===== src/rtl/psimd_mem_pkg.sv =====
// ---------------------------------------------------------------------------
// psimd_mem_pkg
// Shared definitions for the PSIMD data-memory access unit.
//  - Lane geometry: a 64-bit memory word holds 4 DLFloat16 lanes.
//  - Default widths and limits used by the access unit, its address
//    generator and the bus interface.
//  - mau_state_t: access unit control states.
// ---------------------------------------------------------------------------
package psimd_mem_pkg;

   localparam int PSIMD_LANES    = 4;
   localparam int DLF_W          = 16;
   localparam int WORD_BYTES     = 8;
   localparam int WORD_DATA_W    = PSIMD_LANES * DLF_W;
   localparam int MEM_ADDR_W     = 32;
   localparam int MAX_BEATS_DEF  = 8;
   localparam int ADDR_LIMIT_DEF = 255;

   // Request word count field and beat index field widths.
   localparam int BEATS_W    = 4;
   localparam int BEAT_IDX_W = 3;

   typedef enum logic [1:0] {
      IDLE   = 2'd0,
      ACCESS = 2'd1,
      DONE   = 2'd2,
      ERR    = 2'd3
   } mau_state_t;

endpackage


===== src/rtl/psimd_mem_access_unit_if.sv =====
// ---------------------------------------------------------------------------
// psimd_mem_access_unit_if
// Bundles everything the access unit exchanges with the outside world except
// clock and reset:
//  - request handshake from the execute stage (req_*)
//  - store data pull (st_data_in / st_data_pop)
//  - load return (ld_data_out / ld_data_valid / ld_beat_idx)
//  - completion pulses (done / error)
//  - 64-bit memory port (address, data_out_to_mem, mem_read, mem_write,
//    data_in_from_mem)
// Modports:
//  master : the access unit itself (initiator of memory accesses)
//  slave  : its environment (execute stage + data memory)
// ---------------------------------------------------------------------------
interface psimd_mem_access_unit_if
   import psimd_mem_pkg::*;
#(
   parameter int DATA_W = WORD_DATA_W,
   parameter int ADDR_W = MEM_ADDR_W
);

   // request side
   logic                  req_valid;
   logic                  req_ready;
   logic                  req_is_store;
   logic [ADDR_W-1:0]     req_addr;
   logic [BEATS_W-1:0]    req_beats;
   logic [DATA_W-1:0]     st_data_in;
   logic                  st_data_pop;
   logic [DATA_W-1:0]     ld_data_out;
   logic                  ld_data_valid;
   logic [BEAT_IDX_W-1:0] ld_beat_idx;
   logic                  done;
   logic                  error;

   // memory side
   logic [ADDR_W-1:0]     address;
   logic [DATA_W-1:0]     data_out_to_mem;
   logic                  mem_read;
   logic                  mem_write;
   logic [DATA_W-1:0]     data_in_from_mem;

   modport master (
      input  req_valid, req_is_store, req_addr, req_beats, st_data_in,
      output req_ready, st_data_pop, ld_data_out, ld_data_valid, ld_beat_idx,
      output done, error,
      output address, data_out_to_mem, mem_read, mem_write,
      input  data_in_from_mem
   );

   modport slave (
      output req_valid, req_is_store, req_addr, req_beats, st_data_in,
      input  req_ready, st_data_pop, ld_data_out, ld_data_valid, ld_beat_idx,
      input  done, error,
      input  address, data_out_to_mem, mem_read, mem_write,
      output data_in_from_mem
   );

endinterface


===== src/rtl/psimd_addr_gen.sv =====
// ---------------------------------------------------------------------------
// psimd_addr_gen
// Address generation for the access unit: holds the base address and beat
// counter of the active request and checks a new request for legality.
// Ports:
//  clk, rst   clock, synchronous active-high reset
//  start      load a new (legal) request: addr=req_addr, beat=0
//  step       advance to the next word (addr += 8, beat += 1)
//  clear      return addr/beat to 0 (end of request)
//  req_addr   start address of the offered request
//  req_beats  word count of the offered request
//  legal      offered request is legal (combinational)
//  addr       registered address of the current beat (0 when inactive)
//  beat       registered index of the current beat
//  last       current beat is the final one of the request
// ---------------------------------------------------------------------------
module psimd_addr_gen
   import psimd_mem_pkg::*;
#(
   parameter int ADDR_W     = MEM_ADDR_W,
   parameter int MAX_BEATS  = MAX_BEATS_DEF,
   parameter int ADDR_LIMIT = ADDR_LIMIT_DEF
)(
   input  logic                  clk,
   input  logic                  rst,
   input  logic                  start,
   input  logic                  step,
   input  logic                  clear,
   input  logic [ADDR_W-1:0]     req_addr,
   input  logic [BEATS_W-1:0]    req_beats,
   output logic                  legal,
   output logic [ADDR_W-1:0]     addr,
   output logic [BEAT_IDX_W-1:0] beat,
   output logic                  last
);

   // Four extra bits so base + 8*(beats-1) can never wrap around.
   localparam int EXT_W = ADDR_W + 4;

   logic [EXT_W-1:0]      span;
   logic [EXT_W-1:0]      end_addr;
   logic [ADDR_W-1:0]     addr_reg;
   logic [BEAT_IDX_W-1:0] beat_reg;
   logic [BEATS_W-1:0]    beats_reg;

   // Byte offset of the last word; meaningless for beats==0, but that case is
   // rejected on its own below.
   always_comb begin
      span     = EXT_W'({req_beats - 4'd1, 3'b000});
      end_addr = {4'b0000, req_addr} + span;
      legal    = (req_addr[2:0] == 3'b000)
              && (req_beats != '0)
              && (req_beats <= BEATS_W'(MAX_BEATS))
              && (end_addr <= EXT_W'(ADDR_LIMIT));
   end

   always_ff @(posedge clk) begin
      if (rst) begin
         addr_reg  <= '0;
         beat_reg  <= '0;
         beats_reg <= '0;
      end else if (clear) begin
         addr_reg  <= '0;
         beat_reg  <= '0;
      end else if (start) begin
         addr_reg  <= req_addr;
         beat_reg  <= '0;
         beats_reg <= req_beats;
      end else if (step) begin
         addr_reg  <= addr_reg + ADDR_W'(WORD_BYTES);
         beat_reg  <= beat_reg + 1'b1;
      end
   end

   assign addr = addr_reg;
   assign beat = beat_reg;
   assign last = ({1'b0, beat_reg} == (beats_reg - 4'd1));

endmodule


===== src/rtl/psimd_mem_access_unit.sv =====
// ---------------------------------------------------------------------------
// psimd_mem_access_unit
// Initiator side of the PSIMD data-memory interface. A vector load/store
// request of 1..MAX_BEATS consecutive 64-bit words is turned into one
// mem_read or mem_write strobe per cycle at base, base+8, ...
// Ports:
//  clk   clock, rising edge
//  rst   synchronous active-high reset (aborts any request in flight)
//  bus   psimd_mem_access_unit_if.master: request handshake, store data
//        pull, load return, done/error pulses and the memory port
// Timing (accept edge T, N beats):
//  beat k strobed in cycle T+1+k; load word k valid in cycle T+2+k;
//  done in cycle T+1+N together with the final load word; idle at T+2+N.
//  Illegal requests: error in cycle T+1, no strobes, idle at T+2.
// ---------------------------------------------------------------------------
module psimd_mem_access_unit
   import psimd_mem_pkg::*;
#(
   parameter int DATA_W     = WORD_DATA_W,
   parameter int ADDR_W     = MEM_ADDR_W,
   parameter int MAX_BEATS  = MAX_BEATS_DEF,
   parameter int ADDR_LIMIT = ADDR_LIMIT_DEF
)(
   input  logic                      clk,
   input  logic                      rst,
   psimd_mem_access_unit_if.master   bus
);

   mau_state_t state_reg, state_next;

   logic mem_read_reg,  mem_read_next;
   logic mem_write_reg, mem_write_next;
   logic done_reg,      done_next;
   logic error_reg,     error_next;

   logic [DATA_W-1:0]     ld_data_reg;
   logic                  ld_valid_reg;
   logic [BEAT_IDX_W-1:0] ld_idx_reg;

   logic                  ag_start;
   logic                  ag_step;
   logic                  ag_clear;
   logic                  ag_legal;
   logic [ADDR_W-1:0]     ag_addr;
   logic [BEAT_IDX_W-1:0] ag_beat;
   logic                  ag_last;

   psimd_addr_gen #(
      .ADDR_W     (ADDR_W),
      .MAX_BEATS  (MAX_BEATS),
      .ADDR_LIMIT (ADDR_LIMIT)
   ) u_addr_gen (
      .clk       (clk),
      .rst       (rst),
      .start     (ag_start),
      .step      (ag_step),
      .clear     (ag_clear),
      .req_addr  (bus.req_addr),
      .req_beats (bus.req_beats),
      .legal     (ag_legal),
      .addr      (ag_addr),
      .beat      (ag_beat),
      .last      (ag_last)
   );

   // Next-state and next-strobe logic. Strobes are computed one cycle ahead
   // so that mem_read/mem_write leave the block straight from flops.
   always_comb begin
      state_next     = state_reg;
      mem_read_next  = mem_read_reg;
      mem_write_next = mem_write_reg;
      done_next      = 1'b0;
      error_next     = 1'b0;
      ag_start       = 1'b0;
      ag_step        = 1'b0;
      ag_clear       = 1'b0;

      case (state_reg)
         IDLE: begin
            // req_ready is high exactly in IDLE, so req_valid alone is the
            // handshake here.
            if (bus.req_valid) begin
               if (ag_legal) begin
                  state_next     = ACCESS;
                  ag_start       = 1'b1;
                  mem_read_next  = !bus.req_is_store;
                  mem_write_next = bus.req_is_store;
               end else begin
                  state_next = ERR;
                  error_next = 1'b1;
               end
            end
         end
         ACCESS: begin
            if (ag_last) begin
               state_next     = DONE;
               ag_clear       = 1'b1;
               mem_read_next  = 1'b0;
               mem_write_next = 1'b0;
               done_next      = 1'b1;
            end else begin
               ag_step = 1'b1;
            end
         end
         DONE:    state_next = IDLE;
         ERR:     state_next = IDLE;
         default: state_next = IDLE;
      endcase
   end

   always_ff @(posedge clk) begin
      if (rst) begin
         state_reg     <= IDLE;
         mem_read_reg  <= 1'b0;
         mem_write_reg <= 1'b0;
         done_reg      <= 1'b0;
         error_reg     <= 1'b0;
         ld_data_reg   <= '0;
         ld_valid_reg  <= 1'b0;
         ld_idx_reg    <= '0;
      end else begin
         state_reg     <= state_next;
         mem_read_reg  <= mem_read_next;
         mem_write_reg <= mem_write_next;
         done_reg      <= done_next;
         error_reg     <= error_next;
         // Memory read data is combinational from address/mem_read, so it is
         // captured at the end of the strobe cycle; ld_data_out holds between
         // beats.
         ld_valid_reg  <= mem_read_reg;
         if (mem_read_reg) begin
            ld_data_reg <= bus.data_in_from_mem;
            ld_idx_reg  <= ag_beat;
         end
      end
   end

   // Store data passes straight through while mem_write is high and is
   // forced to zero otherwise, lane by lane.
   wire [DATA_W-1:0] st_gated;

   genvar gi;
   generate
      for (gi = 0; gi < PSIMD_LANES; gi = gi + 1) begin : g_lane
         assign st_gated[gi*DLF_W +: DLF_W] =
            mem_write_reg ? bus.st_data_in[gi*DLF_W +: DLF_W] : {DLF_W{1'b0}};
      end
   endgenerate

   assign bus.req_ready       = (state_reg == IDLE);
   assign bus.st_data_pop     = mem_write_reg;
   assign bus.ld_data_out     = ld_data_reg;
   assign bus.ld_data_valid   = ld_valid_reg;
   assign bus.ld_beat_idx     = ld_idx_reg;
   assign bus.done            = done_reg;
   assign bus.error           = error_reg;
   assign bus.address         = ag_addr;
   assign bus.data_out_to_mem = st_gated;
   assign bus.mem_read        = mem_read_reg;
   assign bus.mem_write       = mem_write_reg;

endmodule


===== src/flat_wrapper.sv =====
// flat-port wrapper written by rule: the top's interface ports become plain ports
module psimd_mem_access_unit_flat import psimd_mem_pkg::*;
#(
   parameter int DATA_W     = WORD_DATA_W,
   parameter int ADDR_W     = MEM_ADDR_W,
   parameter int MAX_BEATS  = MAX_BEATS_DEF,
   parameter int ADDR_LIMIT = ADDR_LIMIT_DEF
)
  (clk, rst, bus_req_valid, bus_req_is_store, bus_req_addr, bus_req_beats, bus_st_data_in, bus_req_ready, bus_st_data_pop, bus_ld_data_out, bus_ld_data_valid, bus_ld_beat_idx, bus_done, bus_error, bus_address, bus_data_out_to_mem, bus_mem_read, bus_mem_write, bus_data_in_from_mem);
  psimd_mem_access_unit_if #(.DATA_W(DATA_W), .ADDR_W(ADDR_W)) bus_i ();
  input  logic clk;
  input  logic rst;
  input wire logic [$bits(bus_i.req_valid)-1:0] bus_req_valid;
  input wire logic [$bits(bus_i.req_is_store)-1:0] bus_req_is_store;
  input wire logic [$bits(bus_i.req_addr)-1:0] bus_req_addr;
  input wire logic [$bits(bus_i.req_beats)-1:0] bus_req_beats;
  input wire logic [$bits(bus_i.st_data_in)-1:0] bus_st_data_in;
  output wire logic [$bits(bus_i.req_ready)-1:0] bus_req_ready;
  output wire logic [$bits(bus_i.st_data_pop)-1:0] bus_st_data_pop;
  output wire logic [$bits(bus_i.ld_data_out)-1:0] bus_ld_data_out;
  output wire logic [$bits(bus_i.ld_data_valid)-1:0] bus_ld_data_valid;
  output wire logic [$bits(bus_i.ld_beat_idx)-1:0] bus_ld_beat_idx;
  output wire logic [$bits(bus_i.done)-1:0] bus_done;
  output wire logic [$bits(bus_i.error)-1:0] bus_error;
  output wire logic [$bits(bus_i.address)-1:0] bus_address;
  output wire logic [$bits(bus_i.data_out_to_mem)-1:0] bus_data_out_to_mem;
  output wire logic [$bits(bus_i.mem_read)-1:0] bus_mem_read;
  output wire logic [$bits(bus_i.mem_write)-1:0] bus_mem_write;
  input wire logic [$bits(bus_i.data_in_from_mem)-1:0] bus_data_in_from_mem;
  assign bus_i.req_valid = bus_req_valid;
  assign bus_i.req_is_store = bus_req_is_store;
  assign bus_i.req_addr = bus_req_addr;
  assign bus_i.req_beats = bus_req_beats;
  assign bus_i.st_data_in = bus_st_data_in;
  assign bus_req_ready = bus_i.req_ready;
  assign bus_st_data_pop = bus_i.st_data_pop;
  assign bus_ld_data_out = bus_i.ld_data_out;
  assign bus_ld_data_valid = bus_i.ld_data_valid;
  assign bus_ld_beat_idx = bus_i.ld_beat_idx;
  assign bus_done = bus_i.done;
  assign bus_error = bus_i.error;
  assign bus_address = bus_i.address;
  assign bus_data_out_to_mem = bus_i.data_out_to_mem;
  assign bus_mem_read = bus_i.mem_read;
  assign bus_mem_write = bus_i.mem_write;
  assign bus_i.data_in_from_mem = bus_data_in_from_mem;
  psimd_mem_access_unit #(.DATA_W(DATA_W), .ADDR_W(ADDR_W), .MAX_BEATS(MAX_BEATS), .ADDR_LIMIT(ADDR_LIMIT)) u_core (.clk(clk), .rst(rst), .bus(bus_i));
endmodule

===== config.mk =====
export PLATFORM = asap7
export DESIGN_NAME = psimd_mem_access_unit_flat
export DESIGN_NICKNAME = d
export VERILOG_FILES = /design/src/rtl/psimd_mem_pkg.sv /design/src/rtl/psimd_mem_access_unit_if.sv /design/src/rtl/psimd_addr_gen.sv /design/src/rtl/psimd_mem_access_unit.sv /design/src/flat_wrapper.sv
export SDC_FILE = /design/constraint.sdc
export NUM_CORES = 1
export LEC_CHECK = 0
export BUFFER_PORTS_ARGS = -buffer_cell BUFx2_ASAP7_75t_R
export CAP_MARGIN = 20
export CORE_MARGIN = 1
export CORE_UTILIZATION = 30
export CORNER = BC
export CTS_BUF_LIST = BUFx8_ASAP7_75t_R
export CTS_CLUSTER_DIAMETER = 25
export CTS_CLUSTER_SIZE = 24
export DETAILED_ROUTE_END_ITERATION = 8
export PLACE_DENSITY = 0.63
export SETUP_SLACK_MARGIN = 40.0
export SYNTH_ARGS = -nofsm -noshare
export SYNTH_HDL_FRONTEND = slang
export SYNTH_SLANG_ARGS = --single-unit

===== constraint.sdc =====
# times in ps, capacitances in fF
create_clock -name clk -period 430 [get_ports clk]
set_input_delay 43 -clock clk [delete_from_list [all_inputs] [get_ports clk]]
set_output_delay 43 -clock clk [all_outputs]
set_load 10 [all_outputs]

==> flow_summary_export.csv, run 1 <==
group,metric,value,unit
run_status,status,"finished clean",
floorplan,die_y,19.3,um
sta,hold_viol_final,0,
drt,drt_wl_total,2.50,mm
global_routing,grt_use_total,0.0771,
yosys,yosys.area_share.adder,0,
worst_setup_path,path_cells,"BUFx2, OR3x1, AO221x2, AO31x2, AO32x2, AO33x2, OR4x1, OR4x1, OR3x2, BUFx6f, AND2x4, AND2x2",
sta,fin_ws,86.9,ps
yosys,synth_compound_area_frac,0.186,
cts,clk_pin_slew_worst_paths,15,ps
drt,vias,7647,
worst_setup_path,worstPathMaxFanout,31,
worst_setup_path,cp.required,471,ps
cells_and_area,final_nets,1226,
global_routing,use_m2,0.183,
global_routing,grt_first_pass_wirelength,3.72,mm
yosys,yosys_warnings,1,
cts,cts_resized,0,
cts,cts_root_buf,"BUFx8",
sta,grt_setup_unrepaired,"no",
floorplan,start_util,0.306,
drt,m3_length,997,um
yosys,seq_area_frac_synth,0.357,
worst_setup_path,critPathMostFrequentCell,"OR4x1",
worst_setup_path,critPathSlowestCell,"AO32x2",
yosys,ys_ff_latch,110,
drt,wl_per_cell,2.10,um
min_path,hold_path_class,"input port to register",
placed_design,placed_cells,1173,
yosys,synthFlopType,"DFFHQNx1",
drt,dr.pass1.iters,4,
sta,final.min_clock_period,343,ps
worst_setup_path,cp-end-kind,"register",
cells_and_area,fin_util,0.399,
floorplan,design.portCount,338,
floorplan,die_area,373,um^2
cts,cts.sinks,110,
global_routing,grt_pass1_vias,7347,
drt,wl_m2,993,um
cells_and_area,antenna_cells_inserted,0,
cells_and_area,final_common_cell,"BUFx2",
drt,ant_nets,0,
sta,tns,0,ps
placed_design,io_buffer_count,334,
worst_setup_path,crit_type,"input port to register",
power,vdd_drop_max,0.00235,V
floorplan,core_region_area,294,um^2
cts,clockBufferDepth,2,
worst_setup_path,cp-start-kind,"input port",
placed_design,gp_congestion,0.594,
worst_setup_path,critPathMaxStageDelay,48,ps
cts,cts_setup_buffers,0,
drt,drtIter0Drc,199,
yosys,synth-xor-area-share,0.0536,
drt,wl_m4,286,um
power,leakage,82.5,nW
global_routing,grt_max_degree,52,
cells_and_area,multi_input_area,48.5,um^2
global_routing,grt_util_m3,0.132,
cts,numCtsBuffers,9,
placed_design,hpwl,1.96,mm
yosys,synthArstFlopShare,0,
yosys,synth_cell_types,43,
placed_design,place_area,115,um^2
cells_and_area,regArea,32.1,um^2
sta,skew,3.60,ps
worst_setup_path,crit_family,"simple AND/OR/NAND/NOR gates",
sta,post-route-period-util,0.798,
cts,cts_tree,"done",
drt,route.detailed.drc,0,
yosys,yosys.area_share.simple,0.300,
yosys,syn_area,90.0,um^2
power,power.density,6390,nW/um^2
flow_run,drv_cap,0,
cells_and_area,fill_cells,1485,
placed_design,post-place-ws,41.3,ps
global_routing,gr-total-overflow,0,
global_routing,busiest_layer,"M2",
sta,finalSetupViolCount,0,
sta,fmax,2910,MHz
sta,relSlewSlack,0.594,
worst_setup_path,path_buf_inv,2,
cells_and_area,layout-drive-gt1-share,0.603,
yosys,syn_inst,751,
worst_setup_path,arrival,384,ps
yosys,synth_comb_area_leader,"simple AND/OR/NAND/NOR gates",
sta,drv_slew,0,
cts,clk_latency,44,ps
cells_and_area,finalInstanceArea,117,um^2
cts,htree_levels,3,
global_routing,m4_usage,0.0343,
cts,cts_hold_buf,0,
yosys,avgSynthCellArea,0.120,um^2
floorplan,die_w,19.3,um
drt,viasPerCell,6.44,
cells_and_area,instances_no_fill,1188,
floorplan,rows,63,
cells_and_area,largest_reg_flops,64,
cells_and_area,syn_to_final_growth,30.4,%
cells_and_area,final_cell_mix,"BUFx2, INVx1, DFFHQNx1",
sta,tightest_slew,130,ps
-- report_power, final --
part	internal (mW)	switching (mW)	total (mW)	leakage, nW
sequential	0.388	0.00304	0.391	18.1
combinational	0.0475	0.0500	0.0976	62.5
clock	0.115	0.146	0.261	1.95
-- cells in the mapped netlist, drive strengths merged, types with 8 or more instances --
master  count  area share
OA211      71       0.092
AND4       11       0.013
OR4        14       0.016
BUF        47       0.041
INV       128       0.062
XNOR2      22       0.039
OR3        23       0.023
OAI21       8       0.010
NOR2        9      0.0088
NAND2      25       0.024
XOR2        8       0.014
AOI21       9       0.012
AND2       89       0.087
AND3       41       0.040
OA21       15       0.017
OR2        68       0.066
AO21        8      0.0078
DFFHQN    110        0.36
OR5         8       0.010
-- worst reg2reg max path, stage by stage, from the launching register on --
cell      delay, ps
DFFHQNx1         50
NAND2x1          22
XNOR2x2          27
AO21x1           15
NAND2x1           9
AOI21x1          10
OR3x1            44
OR5x1            57
OR4x1            32
XNOR2x2          21
AND2x2           14
-- per-stage QoR --
| step | power (mW) | hold slack [ps] |
|---|---|---|
| 6_report | 0.750 | 13.1 |
| 2_1_floorplan | 0.461 | 44.0 |
| 3_3_place_gp | 0.503 | 47.1 |
| 5_1_grt | 0.771 | 11.3 |
| 4_1_cts | 0.756 | 11.0 |
| 3_5_place_dp | 0.503 | 46.7 |
-- cells by family (layout without fill, tap and decap cells) --
family	after synthesis	in the layout
AND/OR/NAND/NOR	296	296
buffers and inverters	175	484
AO/OA/AOI/OAI	139	139
flip-flops	110	110
XOR/XNOR	30	30
other	1	3
-- final cells by class --
class / instances / share of cell area
inverters: 128 / 0.0477
clock buffers: 10 / 0.0149
multi-input cells: 465 / 0.414
clock inverters: 5 / 0.00447
well taps: 126 / 0.0313
flip-flops and latches: 110 / 0.273
repair buffers: 341 / 0.213
tie cells: 3 / 0.00112
-- path summary, 6_finish.rpt --
check,startpoint,to,slack (ps),depth (start not counted)
setup reg to reg,u_core.u_addr_gen.beats_reg[0],u_core.u_addr_gen.addr[17],123,10
setup / recovery,bus_req_beats[0],u_core.u_addr_gen.addr[30],87,12
hold reg to reg,u_core.state_reg[1],u_core.state_reg[1],47,1
hold / removal,rst,u_core.state_reg[0],13,2
-- metal layers --
metal / vias up / share of wire
M1: 3097 / -
M2: 3793 / 0.40
M3: 530 / 0.40
M4: 225 / 0.11
M5: 2 / 0.087
M6: 0 / 0
M7: - / 0
Power figures use the tool's default switching activity.
==> run 2: changes to the inputs <==
--- a/config.mk
+++ b/config.mk
@@ -14,7 +14,7 @@
 export CTS_CLUSTER_DIAMETER = 25
 export CTS_CLUSTER_SIZE = 24
 export DETAILED_ROUTE_END_ITERATION = 8
-export PLACE_DENSITY = 0.63
+export PLACE_DENSITY = 0.65
 export SETUP_SLACK_MARGIN = 40.0
 export SYNTH_ARGS = -nofsm -noshare
 export SYNTH_HDL_FRONTEND = slang
==> constraint.sdc (replaced) <==
# times in ps, capacitances in fF
create_clock -name clk -period 300 [get_ports clk]
set_input_delay 30 -clock clk [delete_from_list [all_inputs] [get_ports clk]]
set_output_delay 30 -clock clk [all_outputs]
set_load 10 [all_outputs]
==> run 2 against run 1 <==
Effect of this change:
- sequential share of layout area decreased by 2.0 points
- worst setup slack got worse by 68 ps
- critical endpoint is now u_core.u_addr_gen.beats_reg[1]
- critical path type unchanged
- non-clock buffer count grew 81
==> flow_summary_export.csv, run 2 (synthesis gave the netlist of run 1 again) <==
group,metric,value,unit
run_status,status,"finished clean",
drt,vias,8046,
floorplan,die_area,373,um^2
sta,tightest_slew,134,ps
worst_setup_path,critPathSlowestCell,"OR3x2",
drt,viasPerCell,6.34,
min_path,hold_path_class,"input port to register",
min_path,hold_end,"u_core.bus.mem_read",
cells_and_area,largest_reg_flops,64,
worst_setup_path,path_cells,"BUFx3, AND2x4, AO221x2, AND4x2, BUFx6f, AO32x1, AND5x1, XOR2x2, OR4x1, OR3x2, BUFx6f, NAND2x1, OA211x2",
cells_and_area,final_cell_mix,"BUFx2, INVx1, DFFHQNx1",
cells_and_area,final_nets,1307,
sta,fin_ws,18.6,ps
worst_setup_path,worstPathMaxFanout,7,
worst_setup_path,crit_family,"simple AND/OR/NAND/NOR gates",
cts,clk_latency,44,ps
worst_setup_path,critPathMostFrequentCell,"BUFx6f",
drt,drtIter0Drc,163,
worst_setup_path,crit_type,"input port to register",
worst_setup_path,r2r-end,"u_core.u_addr_gen.addr[30]",
cts,numCtsBuffers,9,
worst_setup_path,cp-start-kind,"input port",
sta,skew,3.53,ps
worst_setup_path,cp-end-kind,"register",
placed_design,gp_congestion,0.609,
placed_design,hpwl,2.03,mm
worst_setup_path,cp.required,334,ps
cts,clk_pin_slew_worst_paths,16,ps
global_routing,grt_max_degree,68,
worst_setup_path,r2r-start,"u_core.u_addr_gen.addr[7]",
sta,post-route-period-util,0.938,
drt,ant_nets,0,
cells_and_area,fill_cells,1515,
floorplan,die_w,19.3,um
sta,relSlewSlack,0.581,
floorplan,die_y,19.3,um
global_routing,grt_use_total,0.0798,
floorplan,core_region_area,294,um^2
min_path,hold_depth,3,
drt,dr.pass1.iters,4,
sta,finalSetupViolCount,0,
placed_design,post-place-ws,-37.3,ps
flow_run,drv_cap,0,
floorplan,rows,63,
cts,cts_root_buf,"BUFx8",
cts,cts.sinks,110,
cells_and_area,antenna_cells_inserted,0,
floorplan,start_util,0.306,
worst_setup_path,arrival,316,ps
sta,hold_viol_final,0,
sta,final.min_clock_period,281,ps
worst_setup_path,critPathMaxStageDelay,36,ps
worst_setup_path,r2r_setup_slack,26,ps
floorplan,design.portCount,338,
power,power.density,8800,nW/um^2
drt,drt_wl_total,2.57,mm
drt,route.detailed.drc,0,
global_routing,grt_first_pass_wirelength,3.85,mm
placed_design,io_buffer_count,334,
cells_and_area,final_common_cell,"BUFx2",
cells_and_area,syn_to_final_growth,40.6,%
cts,clockBufferDepth,2,
cts,htree_levels,3,
power,leakage,93.3,nW
power,vdd_drop_max,0.00317,V
sta,fmax,3550,MHz
sta,drv_slew,0,
drt,wl_per_cell,2.02,um
global_routing,gr-total-overflow,0,
worst_setup_path,ff2ff_path_depth,8,
cells_and_area,layout-drive-gt1-share,0.639,
worst_setup_path,path_buf_inv,3,
cts,cts_tree,"done",
power,p_total,1.11,mW
sta,grt_setup_unrepaired,"yes",
min_path,min_from,"bus_req_is_store",
global_routing,grt_pass1_vias,7717,
-- run 2: per-stage QoR --
| stage | cell area [um^2] | instances | hold slack, ps | setup TNS (ps) | utilization |
|---|---|---|---|---|---|
| global route | 126 | 1270 | 8.10 | 0 | 0.430 |
| floorplan | 90.8 | 753 | 40.5 | -292 | - |
| global placement | 121 | 1235 | 45.6 | -1029 | 0.413 |
| detailed placement | 121 | 1235 | 46.1 | -1067 | 0.413 |
| finish | 126 | 1270 | 9.91 | 0 | 0.430 |
| CTS | 126 | 1266 | 7.81 | 0 | 0.428 |
-- run 2: cell type report --
cell class	count	area, um^2	area share
clock buffers	10	1.75	0.0138
repair buffers	422	33.1	0.261
well taps	126	3.67	0.0290
flip-flops and latches	110	32.1	0.254
inverters	128	5.61	0.0444
tie cells	3	0.131	0.00104
multi-input cells	465	49.4	0.390
clock inverters	6	0.831	0.00657
-- run 2: worst max-delay path by stage --
| stage | start | end | slack, ps | cells past startpoint |
|---|---|---|---|---|
| after floorplan | bus_req_addr[3] | u_core.u_addr_gen.addr[18] | -24 | 13 |
| after global placement | bus_req_beats[0] | u_core.u_addr_gen.addr[4] | -36 | 12 |
| after detailed placement | bus_req_beats[0] | u_core.u_addr_gen.addr[4] | -37 | 12 |
| after CTS | bus_req_beats[0] | u_core.u_addr_gen.beats_reg[3] | 21 | 12 |
| after global routing | bus_req_beats[2] | u_core.u_addr_gen.addr[29] | 14 | 13 |
| final | bus_req_addr[5] | u_core.u_addr_gen.beats_reg[1] | 19 | 13 |
-- run 2: metal layers --
layer	vias to the layer above	track usage	wire length, um
M7	-	0	0
M6	0	0	0
M5	0	0.0330	234
M4	224	0.0312	272
M3	552	0.146	1070
M2	4011	0.182	989
M1	3259	-	-
-- run 2: power by group --
group / switching [mW] / internal (mW)
Sequential: 0.00369 / 0.556
Combinational: 0.0790 / 0.0916
Clock: 0.213 / 0.169
-- run 2: timing repair --
action,4_1_cts,5_1_grt
endpoints found under the hold margin,1,0
pin swaps,23,22
setup buffers,10,4
endpoints found under the setup margin,40,41
hold buffers,1,0
cloned,4,0
resized for setup,26,5
-- run 2: worst min-delay path: cells and delay by family --
family / cells / cell delay, ps
AND/OR/NAND/NOR: 1 / 6
AO/OA/AOI/OAI: 1 / 18
buffers and inverters: 1 / 11
==> run 3: changes to the inputs <==
--- a/config.mk
+++ b/config.mk
@@ -14,7 +14,7 @@
 export CTS_CLUSTER_DIAMETER = 25
 export CTS_CLUSTER_SIZE = 24
 export DETAILED_ROUTE_END_ITERATION = 8
-export PLACE_DENSITY = 0.65
+export PLACE_DENSITY = 0.63
 export SETUP_SLACK_MARGIN = 40.0
 export SYNTH_ARGS = -nofsm -noshare
 export SYNTH_HDL_FRONTEND = slang
==> constraint.sdc (replaced) <==
# times in ps, capacitances in fF
create_clock -name clk -period 320 [get_ports clk]
set_input_delay 32 -clock clk [delete_from_list [all_inputs] [get_ports clk]]
set_output_delay 32 -clock clk [all_outputs]
set_load 10 [all_outputs]
==> run 3 against run 2 <==
Effect of this change:
- global-route usage fell by 0.20 points
- design area fell by 1.8%
- worst hold slack improved by 1.4 ps
- sequential share of layout area rose by 0.47 points
- first-iteration DRC count rose by 29%
- clock power fell by 9.2%
- clock skew rose by 0.091 ps
- worst setup slack improved by 14 ps
- register-to-register slack improved by 18 ps
- utilization fell by 0.79 points
- combinational power fell by 11%
- critical path depth did not move
==> flow_summary_export.csv, run 3 (synthesis gave the netlist of run 1 again) <==
group,metric,value,unit
global_routing,grt_use_total,0.0778,
sta,relSlewSlack,0.535,
worst_setup_path,cp.required,354,ps
cts,cts.sinks,110,
sta,hold_viol_final,0,
cts,numCtsBuffers,9,
placed_design,hpwl,1.96,mm
cells_and_area,antenna_cells_inserted,0,
global_routing,grt_pass1_vias,7530,
drt,wl_m4,272,um
drt,dr.pass1.iters,5,
drt,wl_m2,965,um
placed_design,io_buffer_count,334,
cells_and_area,largest_reg_flops,64,
cts,cts_tree,"done",
cts,cts_root_buf,"BUFx8",
global_routing,grt_first_pass_wirelength,3.75,mm
floorplan,start_util,0.306,
worst_setup_path,arrival,322,ps
run_status,status,"finished clean",
sta,tightest_slew,149,ps
drt,highest_layer,"M5",
placed_design,placed_cells,1214,
drt,vias,7895,
worst_setup_path,crit_type,"input port to register",
power,vdd_drop_max,0.00384,V
drt,ant_nets,0,
drt,drtIter0Drc,210,
min_path,hold_path_class,"input port to register",
cells_and_area,final_common_cell,"BUFx2",
cells_and_area,final_nets,1282,
floorplan,die_y,19.3,um
power,power.density,8250,nW/um^2
cts,clk_latency,44,ps
cells_and_area,instances_no_fill,1244,
drt,drt_wl_total,2.52,mm
drt,wl_per_cell,2.02,um
sta,fmax,3480,MHz
sta,post-route-period-util,0.899,
global_routing,grt_max_degree,73,
drt,m3_length,1.06,mm
floorplan,die_w,19.3,um
drt,viasPerCell,6.35,
sta,finalSetupViolCount,0,
cts,htree_levels,3,
power,leakage,91.1,nW
sta,hold_slack,11.3,ps
drt,route.detailed.drc,0,
cells_and_area,syn_to_final_growth,38.0,%
cts,clockBufferDepth,2,
cells_and_area,final_cell_mix,"BUFx2, INVx1, DFFHQNx1",
cts,clk_pin_slew_worst_paths,16,ps
cells_and_area,fin_util,0.422,
placed_design,gp_congestion,0.574,
sta,final.min_clock_period,288,ps
flow_run,drv_cap,0,
global_routing,gr-total-overflow,0,
cells_and_area,layout-drive-gt1-share,0.628,
worst_setup_path,worstPathMaxFanout,8,
floorplan,die_area,373,um^2
sta,grt_setup_unrepaired,"yes",
sta,skew,3.62,ps
power,p_total,1.02,mW
floorplan,design.portCount,338,
sta,drv_slew,0,
worst_setup_path,cp-end-kind,"register",
floorplan,core_region_area,294,um^2
worst_setup_path,cp-start-kind,"input port",
floorplan,rows,63,
[run 3: cell types whose count changed in the layout (fill, tap and decap cells not counted), moves of 2 or more]
cell    previous run  this run
INVx2              2         0
BUFx6f             9        12
BUFx3             77        51
AND2x4             9        11
BUFx2            331       329
[run 3: worst max-delay path: stages]
cell and delay, ps:
BUFx6f 10, OA21x2 16, OR3x1 31, AND4x2 23, AO32x2 35, BUFx6f 19
XOR2x2 21, OR3x1 19, OR4x1 26, OR3x2 31, BUFx6f 20, NAND3x1 9
AND4x2 26
[run 3: worst paths after layout]
| path | start | endpoint | slack (ps) | cells past startpoint |
|---|---|---|---|---|
| min | bus_req_is_store | u_core.bus.mem_read | 11 | 3 |
| min reg2reg | u_core.state_reg[1] | u_core.state_reg[1] | 47 | 1 |
| max reg2reg | u_core.u_addr_gen.addr[7] | u_core.u_addr_gen.addr[30] | 44 | 8 |
| max | bus_req_beats[0] | u_core.u_addr_gen.addr[18] | 32 | 13 |
[run 3: per-stage QoR]
stage          cell area (um^2)  setup slack [ps]  setup TNS, ps
2_1_floorplan              90.8             -5.78          -5.79
3_3_place_gp                119             -17.5           -411
3_5_place_dp                119             -20.3           -500
4_1_cts                     123              33.1              0
5_1_grt                     124              28.2              0
6_report                    124              32.2              0
[run 3: final cells by class]
type                            instances  area, um^2
Fill cell                            1506         170
Multi-Input combinational cell        467        49.5
Sequential cell                       110        32.1
Timing Repair Buffer                  395        30.7
Inverter                              128        5.60
Tap cell                              126        3.67
Clock buffer                           10        1.75
Clock inverter                          5       0.744
Tie cell                                3       0.131
[run 3: repair_timing]
action / CTS / global route
gates resized for setup: 25 / 4
pin swaps: 8 / 8
gates cloned: 3 / 0
hold buffers: 1 / 0
endpoints found under the setup margin: 26 / 34
endpoints found under the hold margin: 1 / 0
setup buffers: 2 / 9
[run 3: layer usage]
metal,up-vias,global-route usage
M7,-,0
M6,0,0
M5,0,0.0328
M4,223,0.0323
M3,542,0.143
M2,3918,0.175
M1,3212,-
[run 3: report_power, final]
| group | internal (mW) | switching [mW] | total (mW) |
|---|---|---|---|
| sequential | 0.522 | 0.00364 | 0.525 |
| clock | 0.155 | 0.192 | 0.347 |
| combinational | 0.0793 | 0.0722 | 0.152 |
| total | 0.756 | 0.268 | 1.02 |
